==> config.mk <==
export PLATFORM = asap7
export DESIGN_NAME = lector_destinos_flat
export DESIGN_NICKNAME = d
export VERILOG_FILES = /design/src/rtl/lector_destinos_pkg.sv /design/src/rtl/lector_destinos_if.sv /design/src/rtl/lector_destinos_rr_arbiter_2.sv /design/src/rtl/lector_destinos.sv /design/src/flat_wrapper.sv
export SDC_FILE = /design/constraint.sdc
export NUM_CORES = 1
export LEC_CHECK = 0
export ABC_AREA = 1
export BUFFER_PORTS_ARGS = -buffer_cell BUFx2_ASAP7_75t_R
export CORE_MARGIN = 1.2
export CORE_UTILIZATION = 52
export CORNER = TC
export DETAILED_ROUTE_END_ITERATION = 6
export GPL_ROUTABILITY_DRIVEN = 0
export PLACE_DENSITY_LB_ADDON = 0.12
export SYNTH_ARGS = -nofsm -noshare
export SYNTH_HDL_FRONTEND = slang
export SYNTH_SLANG_ARGS = --single-unit
==> constraint.sdc <==
# times in ps, capacitances in fF
create_clock -name clk -period 290 [get_ports clk]
set_clock_uncertainty 10 [all_clocks]
set_input_delay 58 -clock clk [delete_from_list [all_inputs] [get_ports clk]]
set_output_delay 58 -clock clk [all_outputs]
set_load 2 [all_outputs]
==> src/rtl/lector_destinos_pkg.sv <==
// Shared constants and state encoding for the destination-side reader and
// the other full_logic merge points.
package lector_destinos_pkg;
    localparam int DATA_WIDTH = 6;
    localparam int DEST_BIT   = 4;

    typedef enum logic [2:0] {
        ST_RESET  = 3'd0,
        ST_INIT   = 3'd1,
        ST_IDLE   = 3'd2,
        ST_ACTIVE = 3'd3,
        ST_ERROR  = 3'd4
    } state_t;

    localparam logic SRC_D0 = 1'b0;
    localparam logic SRC_D1 = 1'b1;
endpackage

==> src/rtl/lector_destinos_if.sv <==
// FIFO pop/empty side plus the merged output stream of the destination reader.
interface lector_destinos_if
    import lector_destinos_pkg::*;
#(
    parameter int data_width = DATA_WIDTH
);
    logic                  empty_fifo_D0;
    logic                  empty_fifo_D1;
    logic [data_width-1:0] data_in_D0;
    logic [data_width-1:0] data_in_D1;
    logic                  D0_pop;
    logic                  D1_pop;
    logic                  ready_in;
    logic [data_width-1:0] data_out;
    logic                  valid_out;

    modport slave (
        input  empty_fifo_D0, empty_fifo_D1, data_in_D0, data_in_D1, ready_in,
        output D0_pop, D1_pop, data_out, valid_out
    );

    modport master (
        output empty_fifo_D0, empty_fifo_D1, data_in_D0, data_in_D1, ready_in,
        input  D0_pop, D1_pop, data_out, valid_out
    );
endinterface

==> src/rtl/lector_destinos_rr_arbiter_2.sv <==
// Two-requester round-robin: on contention the one not served last wins.
module rr_arbiter_2 (
    input  logic [1:0] req,
    input  logic       last_served,
    output logic [1:0] grant
);
    always_comb begin
        grant = req;
        if (req == 2'b11)
            grant = last_served ? 2'b01 : 2'b10;
    end
endmodule

==> src/rtl/lector_destinos.sv <==
// Drains the D0/D1 destination FIFOs into one registered stream, checking the
// destination bit of each word and counting words per destination.
module lector_destinos
    import lector_destinos_pkg::*;
#(
    parameter int data_width  = DATA_WIDTH,
    parameter int count_width = 8,
    parameter int dest_bit    = DEST_BIT
) (
    input  logic                   clk,
    input  logic                   reset,
    input  logic                   init,
    lector_destinos_if.slave       bus,
    output logic [count_width-1:0] count_D0,
    output logic [count_width-1:0] count_D1,
    output logic                   idle_out,
    output logic                   active_out,
    output logic                   error_out
);
    localparam logic [count_width-1:0] CNT_MAX = '1;

    state_t                state, state_nxt;
    logic                  last_served;
    logic                  pop_en, pop, mismatch;
    logic [1:0]            req, grant;
    logic [data_width-1:0] word, data_q;
    logic                  valid_q;

    // Pops are gated by state so an asserted reset withdraws them at once.
    assign pop_en = ((state == ST_IDLE) || (state == ST_ACTIVE)) && bus.ready_in;
    assign req    = {~bus.empty_fifo_D1, ~bus.empty_fifo_D0} & {2{pop_en}};

    rr_arbiter_2 u_arb (
        .req        (req),
        .last_served(last_served),
        .grant      (grant)
    );

    assign bus.D0_pop = grant[0];
    assign bus.D1_pop = grant[1];
    assign pop        = |grant;
    assign word       = grant[1] ? bus.data_in_D1 : bus.data_in_D0;
    assign mismatch   = (grant[0] &  bus.data_in_D0[dest_bit])
                      | (grant[1] & ~bus.data_in_D1[dest_bit]);

    always_comb begin
        state_nxt = state;
        case (state)
            ST_RESET:  if (init) state_nxt = ST_INIT;
            ST_INIT:   state_nxt = ST_IDLE;
            ST_IDLE,
            ST_ACTIVE: begin
                if (mismatch)
                    state_nxt = ST_ERROR;
                else if (pop)
                    state_nxt = ST_ACTIVE;
                else if (bus.empty_fifo_D0 && bus.empty_fifo_D1)
                    state_nxt = ST_IDLE;
            end
            ST_ERROR:  if (init) state_nxt = ST_INIT;
            default:   state_nxt = ST_RESET;
        endcase
    end

    always_ff @(posedge clk or negedge reset) begin
        if (!reset) begin
            state       <= ST_RESET;
            last_served <= SRC_D1;
            count_D0    <= '0;
            count_D1    <= '0;
            data_q      <= '0;
            valid_q     <= 1'b0;
        end else begin
            state   <= state_nxt;
            valid_q <= pop;
            if (pop)
                data_q <= word;
            if (state == ST_INIT) begin
                last_served <= SRC_D1;
                count_D0    <= '0;
                count_D1    <= '0;
            end else begin
                if (pop)
                    last_served <= grant[1];
                if (grant[0] && count_D0 != CNT_MAX)
                    count_D0 <= count_D0 + 1'b1;
                if (grant[1] && count_D1 != CNT_MAX)
                    count_D1 <= count_D1 + 1'b1;
            end
        end
    end

    assign bus.data_out  = data_q;
    assign bus.valid_out = valid_q;
    assign idle_out      = (state == ST_IDLE);
    assign active_out    = (state == ST_ACTIVE);
    assign error_out     = (state == ST_ERROR);
endmodule

==> src/flat_wrapper.sv <==
// flat-port wrapper written by rule: the top's interface ports become plain ports
module lector_destinos_flat import lector_destinos_pkg::*;
#(
    parameter int data_width  = DATA_WIDTH,
    parameter int count_width = 8,
    parameter int dest_bit    = DEST_BIT
)
  (clk, reset, init, count_D0, count_D1, idle_out, active_out, error_out, bus_empty_fifo_D0, bus_empty_fifo_D1, bus_data_in_D0, bus_data_in_D1, bus_ready_in, bus_D0_pop, bus_D1_pop, bus_data_out, bus_valid_out);
  lector_destinos_if #(.data_width(data_width)) bus_i ();
  input  logic clk;
  input  logic reset;
  input  logic init;
  output logic [count_width-1:0] count_D0;
  output logic [count_width-1:0] count_D1;
  output logic idle_out;
  output logic active_out;
  output logic error_out;
  input wire logic [$bits(bus_i.empty_fifo_D0)-1:0] bus_empty_fifo_D0;
  input wire logic [$bits(bus_i.empty_fifo_D1)-1:0] bus_empty_fifo_D1;
  input wire logic [$bits(bus_i.data_in_D0)-1:0] bus_data_in_D0;
  input wire logic [$bits(bus_i.data_in_D1)-1:0] bus_data_in_D1;
  input wire logic [$bits(bus_i.ready_in)-1:0] bus_ready_in;
  output wire logic [$bits(bus_i.D0_pop)-1:0] bus_D0_pop;
  output wire logic [$bits(bus_i.D1_pop)-1:0] bus_D1_pop;
  output wire logic [$bits(bus_i.data_out)-1:0] bus_data_out;
  output wire logic [$bits(bus_i.valid_out)-1:0] bus_valid_out;
  assign bus_i.empty_fifo_D0 = bus_empty_fifo_D0;
  assign bus_i.empty_fifo_D1 = bus_empty_fifo_D1;
  assign bus_i.data_in_D0 = bus_data_in_D0;
  assign bus_i.data_in_D1 = bus_data_in_D1;
  assign bus_i.ready_in = bus_ready_in;
  assign bus_D0_pop = bus_i.D0_pop;
  assign bus_D1_pop = bus_i.D1_pop;
  assign bus_data_out = bus_i.data_out;
  assign bus_valid_out = bus_i.valid_out;
  lector_destinos #(.data_width(data_width), .count_width(count_width), .dest_bit(dest_bit)) u_core (.clk(clk), .reset(reset), .init(init), .bus(bus_i), .count_D0(count_D0), .count_D1(count_D1), .idle_out(idle_out), .active_out(active_out), .error_out(error_out));
endmodule
==> results.toml, run 1 <==
[die]
start_util = 0.541
fp.dieH_um = 9.34
die_x_um = 9.34
rows = 25
coreArea_um2 = 46.3
dieArea_um2 = 87.2
ioPinCount = 46

[sta]
grt_setup_unrepaired = "true"
period_needed_ps = 291
holdWs_ps = 3.37
setup_viol = 2
tightest_slew_ps = 87.4
finalHoldViolations = 0
fin_crit_sh = 1.00
tns_ps = -0.718
relSlewSlack = 0.727
setup_ws_ps = -0.682
max_freq_mhz = 3440
drv_slew = 0

[logic_synthesis]
synth_compound_area_frac = 0.146
syn_avg_cell_area_um2 = 0.130
synth.most_common_cell = "NAND2x1"
synth_comb_area_leader = "simple AND/OR/NAND/NOR gates"
async_flop_share = 1.00
yosys.area.top_type = "DFFASRHQNx1"
synth-main-ff-cell = "DFFASRHQNx1"
yosys_warnings = 1
netlist-cell-type-count = 24
ys_seq_area_frac = 0.409
yosys-top-cells-count = "NAND2x1 (41), INVx1 (33), DFFASRHQNx1 (27)"
netlist_area_um2 = 25.0
synth_xor_xnor_area_share = 0.0384
ys_top_cells_by_area = "DFFASRHQNx1 (41%), NAND2x1 (14%), NOR2x1 (7.0%), INVx1 (5.8%), OAI21x1 (5.6%)"
post-synth-top-area-fraction = 0.409
postSynthCellCount = 192
synthSimpleGateAreaFrac = 0.336
synthAdderAreaFrac = 0
ys_ff_latch = 27

[grt]
grt_pass1_vias = 1823
grt_max_degree = 17
track_usage = 0.0707
grt_pass1_wl_um = 805
overflow = 0

[route]
drtPass1Iterations = 3
vias = 1883
final_antenna_net_count = 0
wl_per_cell_um = 1.47
wl_m4_um = 40
wl_m3_um = 243
via_per_inst = 5.62
drtIter0Drc = 27
wl_m2_um = 187
drc_errors = 0
drt_wl_total_um = 494

[worst_setup_path]
cp-start-kind = "register"
cp-end-kind = "output port"
cp_data_arrival_time_ps = 223
worstPathMaxFanout = 3
crit_type = "reg -> out"
required_ps = 222

[power_and_ir_drop]
ir_drop_uv = 3810
leakage_nw = 24.9
totalPowerFinal_mw = 0.542
p_per_area_nw_per_um2 = 16200

[placement]
place_area_um2 = 31.8
hpwl_um = 385
io_buffers = 45
placed_cells = 323

[final_layout]
final_net_count = 304
syn2layout_area_growth_pct = 33.5
multi_input_area_um2 = 13.3
final-seq-area_um2 = 10.2
diodes = 0
design_area_um2 = 33.4
drive_gt1_frac = 0.330
instances_no_fill = 335
fill_cells = 278

[clock_tree]
ctsRootBufferMaster = "BUFx2"
cts_sinks = 27
h-tree-depth = 1
cts_inserted_buffers = 3
path_clk_slew_ps = 49
clk_latency_ps = 53
cts_tree = "built"
cts_buffer_depth = 2

[min_path]
min_path_type = "in -> async"

[outcome]
run_status = "finished, violations left"
violations = "negative setup slack"

[job]
max-cap-violations = 0
[metal layers]
metal | track usage | vias up | share of wire
M1 | - | 754 | -
M2 | 0.153 | 1006 | 0.38
M3 | 0.147 | 95 | 0.49
M4 | 0.0200 | 28 | 0.081
M5 | 0.0233 | 0 | 0.045
M6 | 0 | 0 | 0
M7 | 0 | - | 0
[cells by family after synthesis]
logic type      count (synthesis)
simple gates                   89
buf+inv                        37
compound gates                 32
flops                          27
xor+xnor                        6
other cells                     1
[report_power, final]
part	switching, mW	leakage [nW]	internal [mW]
registers	0.0283	4.27	0.139
logic	0.180	20.2	0.135
clock network	0.0346	0.512	0.0252
total	0.243	24.9	0.300
[state kept, by name, indices dropped and copies added, names as in the netlist]
name and flops:
u_core.count_D0 8, u_core.count_D1 8, u_core.bus.data_out 6, u_core.state 3, u_core.bus.valid_out 1, u_core.last_served 1
[final cells by class]
| type | count | area share |
|---|---|---|
| flip-flops and latches | 27 | 0.306 |
| multi-input cells | 127 | 0.399 |
| well taps | 50 | 0.0436 |
| tie cells | 27 | 0.0353 |
| clock buffers | 4 | 0.0126 |
| inverters | 36 | 0.0493 |
| repair buffers | 64 | 0.154 |
[worst max-delay path: stages, from the launching register on]
cell         delay, ps
DFFASRHQNx1         69
INVx1               18
NOR2x1              19
NAND2x2             24
NOR3x2              17
BUFx6f              22
[layout by cell type, fill, tap and decap left out, types with 3 or more instances in the layout]
cell / netlist / final
AND2x2: 4 / 4
AND3x1: 7 / 7
AO21x1: 4 / 4
AO22x1: 4 / 4
AOI21x1: 5 / 5
BUFx2: 0 / 47
BUFx3: 1 / 16
BUFx6f: 0 / 3
DFFASRHQNx1: 27 / 27
INVx1: 33 / 33
NAND2x1: 41 / 38
NAND2x2: 1 / 4
NAND3x1: 4 / 4
NOR2x1: 20 / 20
OA21x2: 5 / 5
OAI21x1: 12 / 12
OR3x1: 6 / 6
TIEHIx1: 1 / 27
XOR2x2: 6 / 6
[final timing paths]
check,startpoint,to,slack (ps),depth (start not counted)
max,u_core.state[2],bus_D0_pop,-0.7,5
min,reset,u_core.bus.data_out[4],3,2
max reg2reg,u_core.state[2],u_core.count_D1[0],7,9
min reg2reg,u_core.count_D0[6],u_core.count_D0[6],46,1
max in group asynchronous,reset,u_core.count_D1[2],197,3
min in group clk,bus_data_in_D0[5],u_core.bus.data_out[5],7,3
[what timing repair did]
| action | in CTS | in global routing |
|---|---|---|
| resized for setup | 4 | 5 |
| endpoints found under the hold margin | 11 | 0 |
| setup endpoints to repair | 2 | 23 |
| hold buffers | 1 | 0 |
| gates cloned | 0 | 0 |
| pin swaps | 3 | 7 |
| setup buffers | 4 | 4 |
[metrics by stage]
stage | worst slack [ps] | utilization
final | -0.682 | 0.723
after global routing | -10.3 | 0.723
after CTS | -3.19 | 0.708
after detailed placement | 20.0 | 0.687
after global placement | 22.9 | 0.687
after floorplan | 10.1 | -
Note: power is estimated with default switching activity, not from simulation.
==> run 2: changes to the inputs <==
--- a/config.mk
+++ b/config.mk
@@ -5,7 +5,6 @@
 export SDC_FILE = /design/constraint.sdc
 export NUM_CORES = 1
 export LEC_CHECK = 0
-export ABC_AREA = 1
 export BUFFER_PORTS_ARGS = -buffer_cell BUFx2_ASAP7_75t_R
 export CORE_MARGIN = 1.2
 export CORE_UTILIZATION = 52
==> results.toml, run 2 <==
[clock_tree]
cts_tree = "built"
path_clk_slew_ps = 43
cts_buffer_depth = 2
ctsRootBufferMaster = "BUFx2"
h-tree-depth = 1
cts_inserted_buffers = 3
cts_sinks = 27
clk_latency_ps = 50

[logic_synthesis]
netlist-cell-type-count = 26
yosys.area.top_type = "DFFASRHQNx1"
yosys-top-cells-count = "INVx1 (30), DFFASRHQNx1 (27), AND3x1 (12)"
yosys_warnings = 1
async_flop_share = 1.00
ys_seq_area_frac = 0.484
ys_ff_latch = 27
synth.most_common_cell = "INVx1"
synth-main-ff-cell = "DFFASRHQNx1"
syn_avg_cell_area_um2 = 0.140
postSynthCellCount = 151
ys_top_cells_by_area = "DFFASRHQNx1 (48%), INVx1 (6.2%), AND3x1 (5.0%), OR4x1 (3.9%), XNOR2x2 (3.8%)"
netlist_area_um2 = 21.1
post-synth-top-area-fraction = 0.484

[final_layout]
diodes = 0
final_net_count = 259
fill_cells = 218
drive_gt1_frac = 0.433
final-seq-area_um2 = 10.2
instances_no_fill = 286
multi_input_area_um2 = 9.10
final_common_cell = "BUFx2"
layout_common_cells = "BUFx2 (46), INVx1 (27), DFFASRHQNx1 (27), TIEHIx1 (27), BUFx3 (13)"
syn2layout_area_growth_pct = 36.9

[route]
drc_errors = 0
vias = 1723
drtIter0Drc = 29
drtPass1Iterations = 3
final_antenna_net_count = 0
drt_wl_total_um = 447
via_per_inst = 6.02
wl_per_cell_um = 1.56

[sta]
period_needed_ps = 320
max_freq_mhz = 3130
fin_crit_sh = 1.10
setup_ws_ps = -29.9
finalHoldViolations = 0
drv_slew = 0
holdWs_ps = 7.68
setup_viol = 17
grt_setup_unrepaired = "true"
tightest_slew_ps = 123
relSlewSlack = 0.615

[worst_setup_path]
crit_family = "simple AND/OR/NAND/NOR gates"
worstPathMaxFanout = 5
ff2ff_setup_slack_ps = -30
max_stage_delay_ps = 70
path_buf_inv = 2
cp_data_arrival_time_ps = 346
reg2reg_from = "u_core.last_served"
r2r_cells = 7
cp-end-kind = "register"
crit_cells = 7
timing.rr.end = "u_core.count_D1[2]"
required_ps = 316
cp_common_cell = "BUFx6f"
path_cells = "NOR2x1 > OR5x2 > BUFx6f > BUFx6f > OR4x1 > XNOR2x2 > AND2x2"
cp-start-kind = "register"
cp_slowest_cell = "DFFASRHQNx1"
crit_type = "reg -> reg"

[outcome]
violations = "negative setup slack"
run_status = "finished, violations left"

[die]
die_x_um = 8.77
ioPinCount = 46
rows = 23
start_util = 0.538
dieArea_um2 = 77.0
coreArea_um2 = 39.2
fp.dieH_um = 8.77

[power_and_ir_drop]
totalPowerFinal_mw = 0.408
intPower_mw = 0.249
p_switching_mw = 0.159
leakage_nw = 23.4
switching_share = 0.390
power_frac_clock = 0.112
p_per_area_nw_per_um2 = 14100
seqPwrFrac = 0.357
combPwrFrac = 0.531
ir_drop_uv = 5620

[placement]
hpwl_um = 341
io_buffers = 45
placed_cells = 274
place_ws_ps = -16.2

[job]
max-cap-violations = 0

[grt]
overflow = 0
track_usage = 0.0721
grt_pass1_wl_um = 733
grt_pass1_vias = 1654
grt_max_degree = 28

[min_path]
min_path_type = "in -> async"
-- run 2: kinds of logic (layout without fill, tap and decap cells) --
| family | Yosys count | in the layout | share of synthesized area |
|---|---|---|---|
| simple gates | 53 | 53 | 0.231 |
| other cells | 1 | 27 | 0.00207 |
| xor+xnor | 5 | 5 | 0.0380 |
| buf+inv | 36 | 99 | 0.0890 |
| flops | 27 | 27 | 0.484 |
| compound gates | 29 | 29 | 0.155 |
-- run 2: how the worst max path moves through the flow --
| stage | from | end | slack, ps |
|---|---|---|---|
| final | u_core.last_served | u_core.count_D1[2] | -30 |
| after floorplan | u_core.state[2] | u_core.count_D1[6] | 2 |
| after CTS | u_core.last_served | bus_D0_pop | -31 |
| after global placement | bus_empty_fifo_D0 | u_core.count_D0[2] | -11 |
| after global routing | u_core.last_served | bus_D0_pop | -39 |
| after detailed placement | bus_empty_fifo_D0 | u_core.count_D0[2] | -16 |
-- run 2: layout make-up --
cell class / count / share of cell area
Sequential cell: 27 / 0.354
Multi-Input combinational cell: 87 / 0.315
Timing Repair Buffer: 62 / 0.179
Inverter: 33 / 0.0549
Tap cell: 46 / 0.0464
Tie cell: 27 / 0.0408
Clock buffer: 4 / 0.0101
-- run 2: worst reg2reg max path, stage by stage, from the launching register on --
cell         delay, ps
DFFASRHQNx1         70
NOR2x1              16
OR5x2               70
BUFx6f              27
BUFx6f              18
OR4x1               43
XNOR2x2             34
AND2x2              19
-- run 2: what timing repair did --
action | 4_1_cts | 5_1_grt
setup buffers | 5 | 5
endpoints found under the setup margin | 10 | 14
hold buffers | 0 | 0
pin swaps | 5 | 5
resized for setup | 11 | 8
-- run 2: through the flow --
stage           util  TNS, ps  area (um2)
2_1_floorplan      -        0        22.3
3_3_place_gp   0.696    -54.6        27.3
3_5_place_dp   0.696    -95.2        27.3
4_1_cts        0.719     -162        28.2
5_1_grt        0.737     -377        28.9
6_report       0.737     -248        28.9
-- run 2: power groups by stage --
stage	logic, mW	clock network [mW]	registers (mW)
after CTS	0.210	0.0468	0.144
after global placement	0.200	0	0.147
after detailed placement	0.202	0	0.148
after global routing	0.227	0.0492	0.148
final	0.216	0.0457	0.146
after floorplan	0.144	0	0.147
-- run 2: routing by layer --
layer  share of wire  wire, um  GRT usage  vias up
M5             0.065        29     0.0345        0
M1                 -         -          -      652
M6                 0         0          0        0
M7                 0         0          0        -
M3              0.49       221      0.149      120
M2              0.33       148      0.150      916
M4              0.11        47     0.0176       35
==> run 3: changes to the inputs <==
==> constraint.sdc (replaced) <==
# times in ps, capacitances in fF
create_clock -name clk -period 290 [get_ports clk]
set_clock_uncertainty 10 [all_clocks]
set_input_delay 87 -clock clk [delete_from_list [all_inputs] [get_ports clk]]
set_output_delay 87 -clock clk [all_outputs]
set_load 2 [all_outputs]
==> results.toml, run 3 (synthesized netlist as in run 2, its figures left out) <==
[clock_tree]
h-tree-depth = 1
path_clk_slew_ps = 48
cts_tree = "built"
cts_sinks = 27
cts_inserted_buffers = 3
clk_latency_ps = 53
cts_buffer_depth = 2
ctsRootBufferMaster = "BUFx2"

[sta]
tightest_slew_ps = 121
fin_crit_sh = 1.21
grt_setup_unrepaired = "true"
setup_viol = 12
max_freq_mhz = 2850
period_needed_ps = 351
finalHoldViolations = 0
relSlewSlack = 0.622
setup_ws_ps = -61.2
drv_slew = 0

[die]
dieArea_um2 = 77.0
fp.dieH_um = 8.77
rows = 23
coreArea_um2 = 39.2
start_util = 0.538
die_x_um = 8.77
ioPinCount = 46

[power_and_ir_drop]
seqPwrFrac = 0.336
leakage_nw = 24.3
p_per_area_nw_per_um2 = 14600
p_switching_mw = 0.168
ir_drop_uv = 5760
power_frac_clock = 0.111
combPwrFrac = 0.554
intPower_mw = 0.264
switching_share = 0.388

[final_layout]
final_net_count = 268
layout_common_cells = "BUFx2 (43), INVx1 (27), BUFx3 (27), DFFASRHQNx1 (27), TIEHIx1 (27)"
syn2layout_area_growth_pct = 40.3
diodes = 0
design_area_um2 = 29.6
final_common_cell = "BUFx2"
instances_no_fill = 295
drive_gt1_frac = 0.454

[worst_setup_path]
cp_data_arrival_time_ps = 254
worstPathMaxFanout = 4
cp-start-kind = "register"
cp-end-kind = "output port"
required_ps = 193
crit_type = "reg -> out"

[min_path]
min_path_type = "in -> async"

[route]
vias = 1704
drt_wl_total_um = 453
drc_errors = 0
drtPass1Iterations = 3
final_antenna_net_count = 0
drtIter0Drc = 39
wl_per_cell_um = 1.54
via_per_inst = 5.78

[placement]
io_buffers = 45
placed_cells = 281
place_area_um2 = 28.2
hpwl_um = 352

[grt]
grt_pass1_wl_um = 726
overflow = 0
track_usage = 0.0723
grt_max_degree = 28
grt_pass1_vias = 1678

[outcome]
violations = "negative setup slack"
run_status = "finished, violations left"

[job]
max-cap-violations = 0
==> run 3: through the flow <==
stage	utilization	worst slack (ps)	hold WS (ps)	total power [mW]	TNS, ps
detailed placement	0.718	-43.5	51.0	0.361	-647
floorplan	-	-18.6	48.4	0.293	-42.6
CTS	0.739	-62.4	35.4	0.421	-201
global route	0.755	-70.2	32.2	0.449	-324
finish	0.755	-61.2	34.1	0.431	-237
global placement	0.718	-40.4	51.1	0.358	-571
==> run 3: what timing repair did <==
| action | in CTS | in global routing |
|---|---|---|
| setup buffers | 5 | 6 |
| endpoints found under the setup margin | 10 | 20 |
| resized for setup | 8 | 4 |
| hold buffers | 0 | 0 |
| hold endpoints to repair | 0 | 0 |
| pin swaps | 9 | 6 |
==> run 3: final timing paths <==
path / startpoint / to / slack, ps / cells after the start
worst max-delay path: u_core.state[2] / bus_D0_pop / -61 / 6
worst min-delay path: reset / u_core.state[0] / 34 / 1
worst max register to register: u_core.last_served / u_core.state[0] / -17 / 8
worst min register to register: u_core.count_D1[7] / u_core.count_D1[7] / 48 / 1
max in group asynchronous: reset / u_core.last_served / 174 / 1
min in group clk: bus_data_in_D0[0] / u_core.bus.data_out[0] / 36 / 2
==> run 3: final cells by class <==
class	count	area (um2)
clock buffer	3	0.219
clock inverter	1	0.0875
fill	206	9.59
inverter	33	1.57
multi-input combinational	87	9.14
sequential	27	10.2
tap	46	1.34
tie	27	1.18
timing repair buffer	71	5.86
==> run 3: power groups by stage <==
stage	combinational [mW]	clock [mW]	sequential [mW]
5_1_grt	0.251	0.0513	0.147
2_1_floorplan	0.145	0	0.148
3_3_place_gp	0.211	0	0.147
4_1_cts	0.228	0.0485	0.145
6_report	0.239	0.0478	0.145
3_5_place_dp	0.213	0	0.148
==> run 3: worst max-delay path: stages (launching register included) <==
cell,delay (ps)
DFFASRHQNx1,75
INVx3,13
OR5x1,51
BUFx6f,23
NAND2x2,14
INVx2,8
BUFx6f,17
==> run 3: routing by layer <==
layer  vias to the layer above  part of all wire  GRT usage  routed length [um]
M5                           2             0.051     0.0289                  23
M7                           -                 0          0                   0
M2                         903              0.33      0.141                 150
M1                         670                 -          -                   -
M6                           0                 0          0                   0
M3                         101              0.52      0.155                 235
M4                          28             0.093     0.0272                  42
